===== src/rtl/spi_pkg.sv =====
// Shared types and helpers for the parametrised SPI master.
// Mode constants encode {CPOL,CPHA}.
package spi_pkg;

    typedef enum logic [2:0] {
        IDLE,
        SETUP,
        XFER,
        HOLD,
        GAP
    } spi_state_t;

    localparam logic [1:0] SPI_MODE0 = 2'b00;
    localparam logic [1:0] SPI_MODE1 = 2'b01;
    localparam logic [1:0] SPI_MODE2 = 2'b10;
    localparam logic [1:0] SPI_MODE3 = 2'b11;

    function automatic int clog2(input int v);
        int r;
        r = 0;
        for (int i = 0; i < 31; i++)
            if ((32'sd1 << i) < v) r = i + 1;
        return r;
    endfunction

endpackage


===== src/rtl/spi_clk_gen.sv =====
// Half-period timer: one-cycle tick every CLK_DIV cycles while enabled.
// Counter is held at zero whenever enable is low.
module spi_clk_gen
    import spi_pkg::*;
#(
    parameter int CLK_DIV = 4
) (
    input  logic clk,
    input  logic rst,
    input  logic enable,
    output logic tick
);

    localparam int CW = (clog2(CLK_DIV) < 1) ? 1 : clog2(CLK_DIV);

    logic [CW-1:0] cnt;

    assign tick = enable && (cnt == CW'(CLK_DIV - 1));

    always_ff @(posedge clk) begin
        if (rst || !enable) cnt <= '0;
        else if (tick) cnt <= '0;
        else cnt <= cnt + 1'b1;
    end

endmodule


===== src/rtl/spi_master_param.sv =====
// Full-duplex SPI master: configurable width, divider, bit order, CPOL/CPHA.
// Every timed state advances on the shared half-period tick.
module spi_master_param
    import spi_pkg::*;
#(
    parameter int DATA_W    = 8,
    parameter int CLK_DIV   = 4,
    parameter int CPOL      = 0,
    parameter int CPHA      = 0,
    parameter int MSB_FIRST = 1
) (
    input  logic              clk,
    input  logic              rst,
    input  logic              tx_enable,
    input  logic [DATA_W-1:0] tx_data,
    output logic              tx_ready,
    output logic              busy,
    output logic [DATA_W-1:0] rx_data,
    output logic              rx_valid,
    input  logic              miso,
    output logic              mosi,
    output logic              cs,
    output logic              sclk
);

    localparam int HW = clog2(2 * DATA_W);
    localparam logic [1:0] MODE = {CPOL != 0, CPHA != 0};
    localparam logic SAMPLE_LEAD = (MODE == SPI_MODE0) || (MODE == SPI_MODE2);
    localparam logic IDLE_LVL = (CPOL != 0);
    localparam logic [HW-1:0] LAST = HW'(2 * DATA_W - 1);

    spi_state_t        state;
    logic [DATA_W-1:0] tx_sr;
    logic [DATA_W-1:0] rx_sr;
    logic [HW-1:0]     hcnt;
    logic              tick;
    logic              lead;
    logic              last_tog;

    function automatic logic first_bit(input logic [DATA_W-1:0] w);
        return (MSB_FIRST != 0) ? w[DATA_W-1] : w[0];
    endfunction

    function automatic logic [DATA_W-1:0] shift_out(input logic [DATA_W-1:0] w);
        return (MSB_FIRST != 0) ? {w[DATA_W-2:0], 1'b0} : {1'b0, w[DATA_W-1:1]};
    endfunction

    function automatic logic [DATA_W-1:0] shift_in(input logic [DATA_W-1:0] w,
                                                    input logic b);
        return (MSB_FIRST != 0) ? {w[DATA_W-2:0], b} : {b, w[DATA_W-1:1]};
    endfunction

    spi_clk_gen #(.CLK_DIV(CLK_DIV)) u_clk_gen (
        .clk   (clk),
        .rst   (rst),
        .enable(state != IDLE),
        .tick  (tick)
    );

    // hcnt counts completed toggles; even count means the next one is leading
    assign lead     = ~hcnt[0];
    assign last_tog = (hcnt == LAST);

    always_ff @(posedge clk) begin
        if (rst) begin
            state    <= IDLE;
            cs       <= 1'b1;
            sclk     <= IDLE_LVL;
            mosi     <= 1'b0;
            tx_ready <= 1'b1;
            busy     <= 1'b0;
            rx_valid <= 1'b0;
            rx_data  <= '0;
            tx_sr    <= '0;
            rx_sr    <= '0;
            hcnt     <= '0;
        end else begin
            rx_valid <= 1'b0;
            unique case (state)
                IDLE: if (tx_enable) begin
                    state    <= SETUP;
                    cs       <= 1'b0;
                    tx_ready <= 1'b0;
                    busy     <= 1'b1;
                    rx_sr    <= '0;
                    hcnt     <= '0;
                    if (SAMPLE_LEAD) begin
                        mosi  <= first_bit(tx_data);
                        tx_sr <= shift_out(tx_data);
                    end else begin
                        tx_sr <= tx_data;
                    end
                end
                SETUP: if (tick) state <= XFER;
                XFER: if (tick) begin
                    sclk <= ~sclk;
                    hcnt <= hcnt + 1'b1;
                    if (lead == SAMPLE_LEAD)
                        rx_sr <= shift_in(rx_sr, miso);
                    // CPHA=0 has already presented its last bit, so skip the final shift
                    if (lead != SAMPLE_LEAD && !(SAMPLE_LEAD && last_tog)) begin
                        mosi  <= first_bit(tx_sr);
                        tx_sr <= shift_out(tx_sr);
                    end
                    if (last_tog) begin
                        state <= HOLD;
                        hcnt  <= '0;
                    end
                end
                HOLD: if (tick) begin
                    state    <= GAP;
                    cs       <= 1'b1;
                    mosi     <= 1'b0;
                    rx_data  <= rx_sr;
                    rx_valid <= 1'b1;
                end
                GAP: if (tick) begin
                    state    <= IDLE;
                    tx_ready <= 1'b1;
                    busy     <= 1'b0;
                end
                default: state <= IDLE;
            endcase
        end
    end

endmodule


===== config.mk =====
export PLATFORM = ihp-sg13g2
export DESIGN_NAME = spi_master_param
export DESIGN_NICKNAME = d
export VERILOG_FILES = /design/src/rtl/spi_pkg.sv /design/src/rtl/spi_clk_gen.sv /design/src/rtl/spi_master_param.sv
export SDC_FILE = /design/constraint.sdc
export NUM_CORES = 1
export LEC_CHECK = 0
export ABC_AREA = 1
export ABC_CLOCK_PERIOD_IN_PS = 1240
export BUFFER_PORTS_ARGS = -buffer_cell sg13g2_buf_2
export CORE_ASPECT_RATIO = 0.75
export CORE_UTILIZATION = 57
export DETAILED_ROUTE_END_ITERATION = 8
export PLACE_DENSITY_LB_ADDON = 0.08
export SYNTH_ARGS = -nofsm -noshare
export SYNTH_HDL_FRONTEND = slang
export SYNTH_SLANG_ARGS = --single-unit

===== constraint.sdc =====
create_clock -name clk -period 1.24 [get_ports clk]
set_input_delay 0.186 -clock clk [delete_from_list [all_inputs] [get_ports clk]]
set_output_delay 0.186 -clock clk [all_outputs]
set_load 0.03 [all_outputs]

### After elaboration in Yosys (flattened, before gate mapping)

Cells that the tools add are included.

* input bits: 12
* logic and storage cells: 83
* output and inout bits: 14
* bits in registers: 39

* add/sub/neg operators: 2
* muxes and demuxes: 31
* bitwise gates (word level): 2
* reductions and logical operators: 22
* equal/unequal tests: 14

Operators by type and width (count)
* $mux 8: 6
* $pmux 8 s2: 2
* $mux 3: 6
* $ne 2x2->1 const B: 8
* $pmux 3 s5: 1
* $mux 4: 3
* $reduce_and 3->1: 3
* $mux 1: 8
* $pmux 4 s2: 1
* $reduce_and 4->1: 2
* $eq 3x2->1 const B: 2
* $pmux 1 s2: 3
* $reduce_and 6->1: 1
* $reduce_bool 2->1: 3
* $reduce_bool 3->1: 2
* $reduce_and 5->1: 1
* $add 4x1->4 const B: 1
* $eq 4x4->1 const B: 1
* $reduce_and 2->1: 2
* $reduce_or 2->1: 2
* $eq 3x1->1 const B: 1
* $eq 3x3->1 const B: 1
* $logic_not 3->1: 1
* $pmux 1 s3: 1
* other kinds (6): 9

### Depth between registers and ports, before layout

Gate-level depths: netlist of run 1.

* word-level depth: 6
* gate-level depth with buffers: 8
* gate-level depth less buffers: 8

### Modules after synthesis

A second synthesis of run 1 with hierarchy kept.

* cells, all modules: 220
* area, all modules: 3385.7 um^2

By module, submodules not included
* spi_master_param: area an instance 3213.3 um^2, times used 1, cells an instance 211, sequential area each 1763.6 um^2
* spi_clk_gen: area an instance 172.4 um^2, times used 1, cells an instance 9, sequential area each 98.0 um^2

### Worst setup path after synthesis of run 1

No wires, ideal clock.

* path type: register to register
* start: register state[2]
* end: register tx_sr[7]
* slack: 0.287 ns
* arrival: 0.835 ns
* cell stages (with the launch flop): 8
* period minus slack after synthesis: 0.953 ns
* path buffers: 1
* library setup time: 0.118 ns
* required time: 1.122 ns
* cell sequence: dfrbpq_1 -> nor2_2 -> nand3_1 -> nand2_2 -> buf_8 -> nand3_1 -> nand2_1 -> nor2b_2

* cells in the longest elaborated chain, start to end: 4
* elaborated cells on any way between the ends: 10
* classes of those cells: eq/ne (4); mux (1); reduce/logical (5)

RTL lines
* start: declaration: line spi_master_param.sv:32 `spi_state_t state;`
* start signal: assignment: line spi_master_param.sv:66 `state <= IDLE;`
* start signal: assignment: line spi_master_param.sv:81 `state <= SETUP;`
* start signal: assignment: line spi_master_param.sv:94 `SETUP: if (tick) state <= XFER;`
* $reduce_bool 3->1: line spi_master_param.sv:56 `.enable(state != IDLE),`
* $logic_and 1x1->1: line spi_clk_gen.sv:18 `assign tick = enable && (cnt == CW'(CLK_DIV - 1));`
* $ne 2x2->1 (no line)
* $reduce_and 4->1 (no line)
* end signal: assignment: line spi_master_param.sv:89 `tx_sr <= shift_out(tx_data);`
* end signal: assignment: line spi_master_param.sv:91 `tx_sr <= tx_data;`
* end signal: assignment: line spi_master_param.sv:103 `tx_sr <= shift_out(tx_sr);`
* end: declaration: line spi_master_param.sv:33 `logic [DATA_W-1:0] tx_sr;`

Several ways; a longest one is shown, not always the timed one.
A chain may end at the register's enable or synchronous reset.

### Worst setup path in the final report of run 1

* start: register state[2]
* end: register tx_sr[6]

Same word-level chain as after synthesis.

==> results of run 1 <==
## kinds of logic (layout without fill, tap and decap cells)
| family | Yosys count | after routing | synth area share (%) |
|---|---|---|---|
| AOI/OAI and AO/OA | 39 | 39 | 10.5 |
| xor gates and xnor gates | 1 | 1 | 0.415 |
| buffers and inverters | 32 | 83 | 6.64 |
| DFF | 38 | 38 | 53.2 |
| other | 1 | 38 | 0.208 |
| and+or+nand+nor | 119 | 119 | 29.0 |
## per-stage QoR
| step | std cells | utilization [%] | area [um2] | total power, uW |
|---|---|---|---|---|
| after floorplan | 267 | - | 3760 | 2570 |
| after global placement | 301 | 69.9 | 4030 | 2700 |
| after detailed placement | 301 | 69.9 | 4030 | 2720 |
| after CTS | 312 | 72.3 | 4170 | 3260 |
| after global routing | 318 | 73.4 | 4230 | 3440 |
| final | 318 | 73.4 | 4230 | 3290 |
## routing by layer
layer	up-vias	routed length, um
Metal3	16	2630
Metal4	0	36
Metal1	900	-
Metal2	729	3120
Metal5	-	0
## Yosys cell counts, drive strengths merged
cell    count
nand3      14
a21oi      25
xor2        1
nand2      51
tiehi       1
nor3        5
nand2b      3
nor2b      17
a21o        1
inv        24
dfrbpq     38
buf         8
o21ai      13
nand4       1
nor2       28
## power breakdown
part	internal [uW]	total, uW	switching, uW
clock	270	543	273
combinational	349	806	457
sequential	1870	1940	64.9
## sequential cells by signal, summed over array words and instances (netlist names)
register,flops
tx_sr,7
rx_valid,1
state,3
sclk,1
hcnt,4
busy,1
u_clk_gen.cnt,2
cs,1
mosi,1
tx_ready,1
rx_data,8
rx_sr,8
## cell usage in the layout (no fill, tap or decap), types with 2 or more instances in the layout
master	n
buf_1	17
nand2_2	5
nor2_1	26
nand3_1	14
buf_4	12
dfrbpq_1	37
a21oi_1	23
nor3_2	2
nand2b_1	2
nor2b_2	8
nor3_1	3
nor2_2	2
inv_1	25
a21oi_2	2
tiehi	38
buf_2	28
nand2_1	46
o21ai_1	13
nor2b_1	9
## worst max-delay path by stage
stage | slack (ns) | endpoint
finish | 0.11 | tx_sr[6]
global route | 0.01 | rx_sr[1]
CTS | 0.08 | rx_sr[3]
detailed placement | 0.09 | rx_data[1]
global placement | 0.11 | tx_sr[5]
floorplan | 0.29 | tx_sr[7]
## final cells by class
class / instances / area, um2 / area share (%)
Sequential cell: 38 / 1860 / 44.0
Multi-Input combinational cell: 159 / 1400 / 33.0
Timing Repair Buffer: 48 / 421 / 9.94
Tie cell: 38 / 276 / 6.52
Inverter: 24 / 136 / 3.21
Clock buffer: 9 / 131 / 3.09
Clock inverter: 2 / 10.9 / 0.257
## critical path: cells and delay by family (launching register included)
| family | cells | cell delay [ns] |
|---|---|---|
| buffers and inverters | 2 | 0.31 |
| DFF | 1 | 0.26 |
| and+or+nand+nor | 5 | 0.45 |
## what timing repair did
| action | 4_1_cts | 5_1_grt |
|---|---|---|
| setup buffers | 0 | 6 |
| endpoints found under the setup margin | 0 | 15 |
| gates resized for setup | 0 | 1 |
==> results.yml, run 1 <==
cts:
  tritoncts: "built"
  cts_htree_levels: 3
  clkLatencyLatePin_ns: 0.23
  clockBufferDepth: 2
  cts_buffers: 9
  path_clk_slew_ns: 0.05
  clock_sinks: 38
  clockRootBuffer: "buf_4"
  holdBufCountCts: 0
timing:
  finClkSkew_ns: 0.00887
  finalHoldViolations: 0
  fin_hold_ws_ns: 0.142
  finalSetupTns_ns: 0
  drv_fanout: 0
  grt_setup_unrepaired: "false"
  layout_min_cycle_time_ns: 1.13
  period_share_pct: 91.5
  finalWorstSetupSlack_ns: 0.106
  setup_viol: 0
  max_freq_mhz: 882
  slew_headroom_pct: 92.0
  worst_slew_pin_slew_ns: 0.200
  report.final.slew_viol_count: 0
setup_path:
  crit_required_ns: 1.35
  r2r_end: "tx_sr[6]"
  cp-startpoint: "state[2]"
  startpoint_type: "flip-flop"
  r2r_slack_ns: 0.11
  endpoint_kind: "flip-flop"
  worstSetupPathType: "flip-flop to flip-flop"
  cpPeakStageDelay_ns: 0.26
  r2r_start: "state[2]"
  worstPathArrival_ns: 1.24
  path_max_fanout: 7
  crit_chain: "nor3_2 > buf_1 > nand2_2 > buf_1 > nand3_1 > nand2_1 > nor2b_2"
  worst_path_most_repeated_cell: "buf_1"
  reg2regPathDepth: 7
  critical_path.slowest_cell: "dfrbpq_1"
worst_hold_path:
  holdPathStages: 2
  hold_class: "input pin to flip-flop"
  hp-start: "rst"
  hold_end: "hcnt[0]"
routing:
  wl_per_cell_um: 18.2
  drtIter0Drc: 93
  finalWirelength_um: 5790
  num_vias: 1645
  viasPerCell: 5.17
  ant_nets: 0
  drc_errors: 0
  first_pass_iters: 4
global_route:
  gr-usage-metal3_pct: 11.1
  grt_max_degree: 9
  grtUsageTotal_pct: 6.63
  grt_util_metal4_pct: 0
  antenna_found_initial: 0
  gr-usage-metal2_pct: 16.0
  grt_pass1_wl_um: 9420
  grt_busiest_layer: "Metal2"
  overflow: 0
  first_global_vias: 1635
synthesis:
  netlist_area_um2: 3500
  synthCells: 230
  synth_cell_type_count: 24
  synthTopCellsByArea: "dfrbpq_1 (53%), nand2_1 (9.5%), a21oi_1 (6.0%)"
  yosys_register_bits: 38
  syn_area_per_cell_um2: 15.2
  ys_seq_area_share_pct: 53.2
  ys_warn_count: 1
  synth_top_area_cell: "dfrbpq_1"
  yosysTopAreaCellShare_pct: 53.2
floorplan:
  dieWidth_um: 125
  io_pins: 26
  dieArea_um2: 12900
  nWellTaps: 0
  core_um2: 5770
  rows: 17
  start_util_pct: 60.6
  die_y_um: 103
placement:
  routabilityCongestion: 0.459
  place_ws_ns: 0.0937
  port_buffers: 25
  hpwl_um: 4490
power_and_ir_drop:
  peakVddDrop_mv: 9.72
  p_per_area_nw_per_um2: 777
  leakagePower_uw: 0.116
finish:
  fillers: 274
  synthToLayoutAreaGrowth_pct: 21.1
  num_antenna_cells: 0
  drive_above_1_share_pct: 19.5
  nets: 330
outcome:
  status: "completed"
run:
  maxCapViolations: 0
(Power assumes the default switching activity.)
==> run 2: changes to the inputs <==
--- a/config.mk
+++ b/config.mk
@@ -6,7 +6,7 @@
 export NUM_CORES = 1
 export LEC_CHECK = 0
 export ABC_AREA = 1
-export ABC_CLOCK_PERIOD_IN_PS = 1240
+export ABC_CLOCK_PERIOD_IN_PS = 1200
 export BUFFER_PORTS_ARGS = -buffer_cell sg13g2_buf_2
 export CORE_ASPECT_RATIO = 0.75
 export CORE_UTILIZATION = 57
==> constraint.sdc (replaced) <==
create_clock -name clk -period 1.2 [get_ports clk]
set_input_delay 0.18 -clock clk [delete_from_list [all_inputs] [get_ports clk]]
set_output_delay 0.18 -clock clk [all_outputs]
set_load 0.03 [all_outputs]
==> run 2 against run 1 <==
  * Highest routed layer unchanged
  * Largest cell class unchanged
  * Worst hold slack got worse by 0.016 ns
  * First-iteration DRC count decreased by 19%
  * Die area unchanged
==> results.yml, run 2 (synthesis results as in run 1) <==
global_route:
  first_global_vias: 1661
  grt_pass1_wl_um: 9090
  grtUsageTotal_pct: 6.34
  antenna_found_initial: 0
  grt_max_degree: 9
  overflow: 0
finish:
  fillers: 277
  drive_above_1_share_pct: 19.7
  largestRegisters: "rx_data: 8 flops, rx_sr: 8 flops, tx_sr: 7 flops"
  stdcell_area_um2: 4270
  num_antenna_cells: 0
  final_cell_mix: "nand2_1 (44), dfrbpq_1 (38), tiehi (38), buf_2 (27), nor2_1 (26)"
  nets: 331
  fin_cells: 319
  final_common_cell: "nand2_1"
  synthToLayoutAreaGrowth_pct: 22.1
power_and_ir_drop:
  pwr-share-clk_pct: 16.4
  switchingPower_uw: 828
  swShare_pct: 24.1
  power_frac_seq_pct: 57.7
  leakagePower_uw: 0.115
  p_comb_share_pct: 25.8
  internal-power_uw: 2610
  peakVddDrop_mv: 6.17
  p_per_area_nw_per_um2: 805
  power_uw: 3440
routing:
  ant_nets: 0
  drtIter0Drc: 75
  route.metal3.wl_um: 2550
  viasPerCell: 4.97
  num_vias: 1584
  wl_metal2_um: 2930
  finalWirelength_um: 5520
  drc_errors: 0
  wl_per_cell_um: 17.3
  metal4_length_um: 36
  first_pass_iters: 4
timing:
  setup_viol: 0
  finalSetupTns_ns: 0
  drv_fanout: 0
  slew_headroom_pct: 92.8
  finalWorstSetupSlack_ns: 0.104
  report.final.slew_viol_count: 0
  finClkSkew_ns: 0.00716
  layout_min_cycle_time_ns: 1.10
  worst_slew_pin_slew_ns: 0.179
  period_share_pct: 91.3
  finalHoldViolations: 0
  max_freq_mhz: 913
cts:
  clkLatencyLatePin_ns: 0.23
  clock_sinks: 38
  clockBufferDepth: 2
  path_clk_slew_ns: 0.05
  clockRootBuffer: "buf_4"
  tritoncts: "built"
  cts_htree_levels: 3
  holdBufCountCts: 0
  cts_buffers: 9
setup_path:
  crit_required_ns: 1.31
  path_buf_inv: 1
  endpoint_kind: "flip-flop"
  worstSetupPathType: "flip-flop to flip-flop"
  startpoint_type: "flip-flop"
  cpPeakStageDelay_ns: 0.21
  critical_path.slowest_cell: "dfrbpq_1"
  worst_path_most_repeated_cell: "nor2_1"
  crit_chain: "buf_1 > nor2_1 > o21ai_1 > nor2_1 > nor2_1 > nand2_2 > nand2_1 > nand2_1 > nor2_1"
  worstPathArrival_ns: 1.21
  critPathTopFamily: "simple AND/OR/NAND/NOR gates"
  path_max_fanout: 5
placement:
  dp_cells: 302
  dpl_cell_area_um2: 4060
  routabilityCongestion: 0.459
  port_buffers: 25
  hpwl_um: 4140
  place_ws_ns: 0.0907
floorplan:
  core_um2: 5770
  dieArea_um2: 12900
  rows: 17
  die_y_um: 103
  dieWidth_um: 125
  start_util_pct: 60.6
  io_pins: 26
  nWellTaps: 0
worst_hold_path:
  hold_class: "input pin to flip-flop"
run:
  maxCapViolations: 0
outcome:
  status: "completed"
==> run 2: cell types whose count changed in the layout (fill, tap and decap cells not counted) <==
| cell | previous run | this run |
|---|---|---|
| nand2_2 | 5 | 7 |
| dfrbpq_2 | 1 | 0 |
| nand2_1 | 46 | 44 |
| buf_1 | 17 | 18 |
| buf_2 | 28 | 27 |
| dfrbpq_1 | 37 | 38 |
| buf_4 | 12 | 11 |
| buf_8 | 0 | 2 |
==> run 2: final timing paths <==
check	endpoint	start	cells past startpoint	slack, ns
max	state[0]	state[1]	9	0.10
min reg2reg	u_clk_gen.cnt[0]	u_clk_gen.cnt[0]	1	0.27
min	rx_sr[0]	rst	2	0.13
max reg2reg	state[0]	state[1]	9	0.10
==> run 2: worst register-to-register path: stages (launching register included) <==
cell and delay [ns]:
dfrbpq_1 0.21, buf_1 0.14, nor2_1 0.11, o21ai_1 0.08
nor2_1 0.06, nor2_1 0.13, nand2_2 0.10, nand2_1 0.05
nand2_1 0.05, nor2_1 0.06
==> run 2: per-stage QoR <==
| step | utilization, % | hold WS, ns |
|---|---|---|
| after floorplan | - | 0.233 |
| after global placement | 70.4 | 0.259 |
| after detailed placement | 70.4 | 0.268 |
| after CTS | 72.9 | 0.123 |
| after global routing | 74.0 | 0.102 |
| final | 74.0 | 0.126 |
==> run 2: timing repair <==
action,4_1_cts,5_1_grt
resized for setup,0,2
setup endpoints to repair,0,11
endpoints found under the hold margin,0,0
setup buffers,0,6
==> run 2: final cells by class <==
type	instances	area (um2)	area share (%)
sequential	38	1860	43.6
multi-input combinational	159	1400	32.9
timing repair buffer	49	452	10.6
tie	38	276	6.46
inverter	24	136	3.19
clock buffer	9	131	3.06
clock inverter	2	10.9	0.255
==> run 2: layer usage <==
| metal | track usage (%) | up-vias | part of all wire, % |
|---|---|---|---|
| Metal1 | - | 900 | - |
| Metal2 | 15.3 | 672 | 53 |
| Metal3 | 10.6 | 12 | 46 |
| Metal4 | 0 | 0 | 0.65 |
| Metal5 | 0 | - | 0 |
==> run 2: power by group through the flow <==
stage	Sequential, uW	Clock, uW	Combinational [uW]
after floorplan	2040	0	613
after global placement	2000	0	816
after detailed placement	2010	0	818
after CTS	1990	581	824
after global routing	2000	642	984
final	1990	565	888
==> run 3: changes to the inputs <==
--- a/config.mk
+++ b/config.mk
@@ -5,7 +5,6 @@
 export SDC_FILE = /design/constraint.sdc
 export NUM_CORES = 1
 export LEC_CHECK = 0
-export ABC_AREA = 1
 export ABC_CLOCK_PERIOD_IN_PS = 1200
 export BUFFER_PORTS_ARGS = -buffer_cell sg13g2_buf_2
 export CORE_ASPECT_RATIO = 0.75
==> run 3 against run 2 <==
  * Register-to-register slack better by 0.03 ns
  * Sequential cell count stayed put
  * Utilization shrank 2.5 points
  * Sequential share of layout area up 1.0 points
  * Non-clock buffer count fell by 3
  * Synthesized area up 1.8%
  * Synthesized cell count down 8.7%
==> results.yml, run 3 <==
global_route:
  grt_pass1_wl_um: 9600
  first_global_vias: 1649
  grt_max_degree: 9
  antenna_found_initial: 0
  overflow: 0
  grtUsageTotal_pct: 6.72
finish:
  final_cell_mix: "dfrbpq_1 (38), tiehi (38), buf_2 (28), nand2_1 (27), a21oi_1 (23)"
  drive_above_1_share_pct: 15.1
  synthToLayoutAreaGrowth_pct: 17.2
  multiInputGateArea_um2: 1440
  fillers: 277
  fin_util_pct: 71.6
  nets: 303
  num_antenna_cells: 0
  register_area_um2: 1860
  largestRegisters: "rx_data: 8 flops, rx_sr: 8 flops, tx_sr: 7 flops"
cts:
  clock_sinks: 38
  cts_buffers: 9
  holdBufCountCts: 0
  clkLatencyLatePin_ns: 0.22
  cts_htree_levels: 3
  clockRootBuffer: "buf_4"
  tritoncts: "built"
  clockBufferDepth: 2
  ctsResizeCount: 0
  path_clk_slew_ns: 0.04
  cts_setup_buffers: 0
power_and_ir_drop:
  peakVddDrop_mv: 3.49
  leakagePower_uw: 0.123
  p_per_area_nw_per_um2: 592
placement:
  port_buffers: 25
  hpwl_um: 4550
  routabilityCongestion: 0.457
  place_ws_ns: 0.151
timing:
  layout_min_cycle_time_ns: 1.06
  drv_fanout: 0
  finalSetupTns_ns: 0
  slew_headroom_pct: 92.4
  finalHoldViolations: 0
  period_share_pct: 88.5
  finalWorstSetupSlack_ns: 0.139
  setup_viol: 0
  grt_setup_unrepaired: "false"
  max_freq_mhz: 942
  worst_slew_pin_slew_ns: 0.190
  fin_hold_ws_ns: 0.118
  report.final.slew_viol_count: 0
  finClkSkew_ns: 0.00493
routing:
  num_vias: 1536
  drtIter0Drc: 53
  finalWirelength_um: 5780
  drc_errors: 0
  viasPerCell: 5.28
  ant_nets: 0
  wl_per_cell_um: 19.9
  first_pass_iters: 4
synthesis:
  yosysTopAreaCellShare_pct: 52.3
  synthTopCellsByArea: "dfrbpq_1 (52%), a21oi_1 (5.9%), o21ai_1 (5.6%)"
  netlist_area_um2: 3560
  synth_cell_type_count: 33
  synth_ff_type: "dfrbpq_1"
  synth_top_area_cell: "dfrbpq_1"
  synthMostInstantiatedCell: "dfrbpq_1"
  ys_seq_area_share_pct: 52.3
  ys_warn_count: 1
  yosys-top-cells-count: "dfrbpq_1 (38), nand2_1 (27), a21oi_1 (23)"
  yosys_register_bits: 38
  syn_area_per_cell_um2: 16.9
  synthCells: 210
floorplan:
  nWellTaps: 0
  rows: 17
  dieWidth_um: 126
  die_y_um: 103
  start_util_pct: 61.0
  io_pins: 26
  dieArea_um2: 13100
  core_um2: 5830
setup_path:
  crit_required_ns: 1.30
  path_max_fanout: 8
  endpoint_kind: "flip-flop"
  worstPathArrival_ns: 1.17
  worstSetupPathType: "flip-flop to flip-flop"
  startpoint_type: "flip-flop"
outcome:
  status: "completed"
worst_hold_path:
  hold_class: "input pin to flip-flop"
run:
  maxCapViolations: 0
[run 3: final cells by class]
cell class | count | area share (%)
inverters | 12 | 1.57
clock buffers | 9 | 3.13
tie cells | 38 | 6.61
clock inverters | 2 | 0.261
flip-flops and latches | 38 | 44.6
repair buffers | 46 | 9.22
multi-input cells | 146 | 34.6
[run 3: critical path, stage by stage (launching register included)]
cell,delay [ns]
dfrbpq_1,0.24
nand3_1,0.18
a21o_1,0.20
o21ai_1,0.10
buf_2,0.15
o21ai_1,0.08
[run 3: routing by layer]
metal,vias to the layer above,GRT usage (%),wire [um]
Metal4,0,0,72
Metal5,-,0,0
Metal3,15,11.7,2740
Metal1,866,-,-
Metal2,655,15.6,2970
[run 3: through the flow]
step | instance area (um2) | total power (uW) | std cells
after global routing | 4170 | 2550 | 291
after detailed placement | 4030 | 1940 | 280
after CTS | 4170 | 2480 | 291
final | 4170 | 2470 | 291
after floorplan | 3830 | 1900 | 247
after global placement | 4030 | 1940 | 280
[run 3: final timing paths]
check / cells after the start / startpoint / endpoint / slack [ns]
setup reg to reg: 5 / state[1] / rx_sr[5] / 0.14
setup / recovery: 5 / state[1] / rx_sr[5] / 0.14
hold reg to reg: 2 / rx_sr[7] / rx_data[7] / 0.29
hold / removal: 3 / miso / rx_sr[0] / 0.12
[run 3: logic make-up (layout without fill, tap and decap cells)]
family | after synthesis | count (layout) | share of synthesized area, %
and+or+nand+nor | 83 | 83 | 21.5
AOI/OAI and AO/OA | 53 | 53 | 14.3
DFF | 38 | 38 | 52.3
buffers and inverters | 25 | 69 | 6.94
muxes | 7 | 7 | 3.57
xor gates and xnor gates | 3 | 3 | 1.22
other | 1 | 38 | 0.204
[run 3: power breakdown]
| part | switching, uW | internal [uW] |
|---|---|---|
| Combinational | 89.7 | 72.0 |
| Clock | 269 | 279 |
| Sequential | 14.9 | 1750 |
| Total | 373 | 2100 |
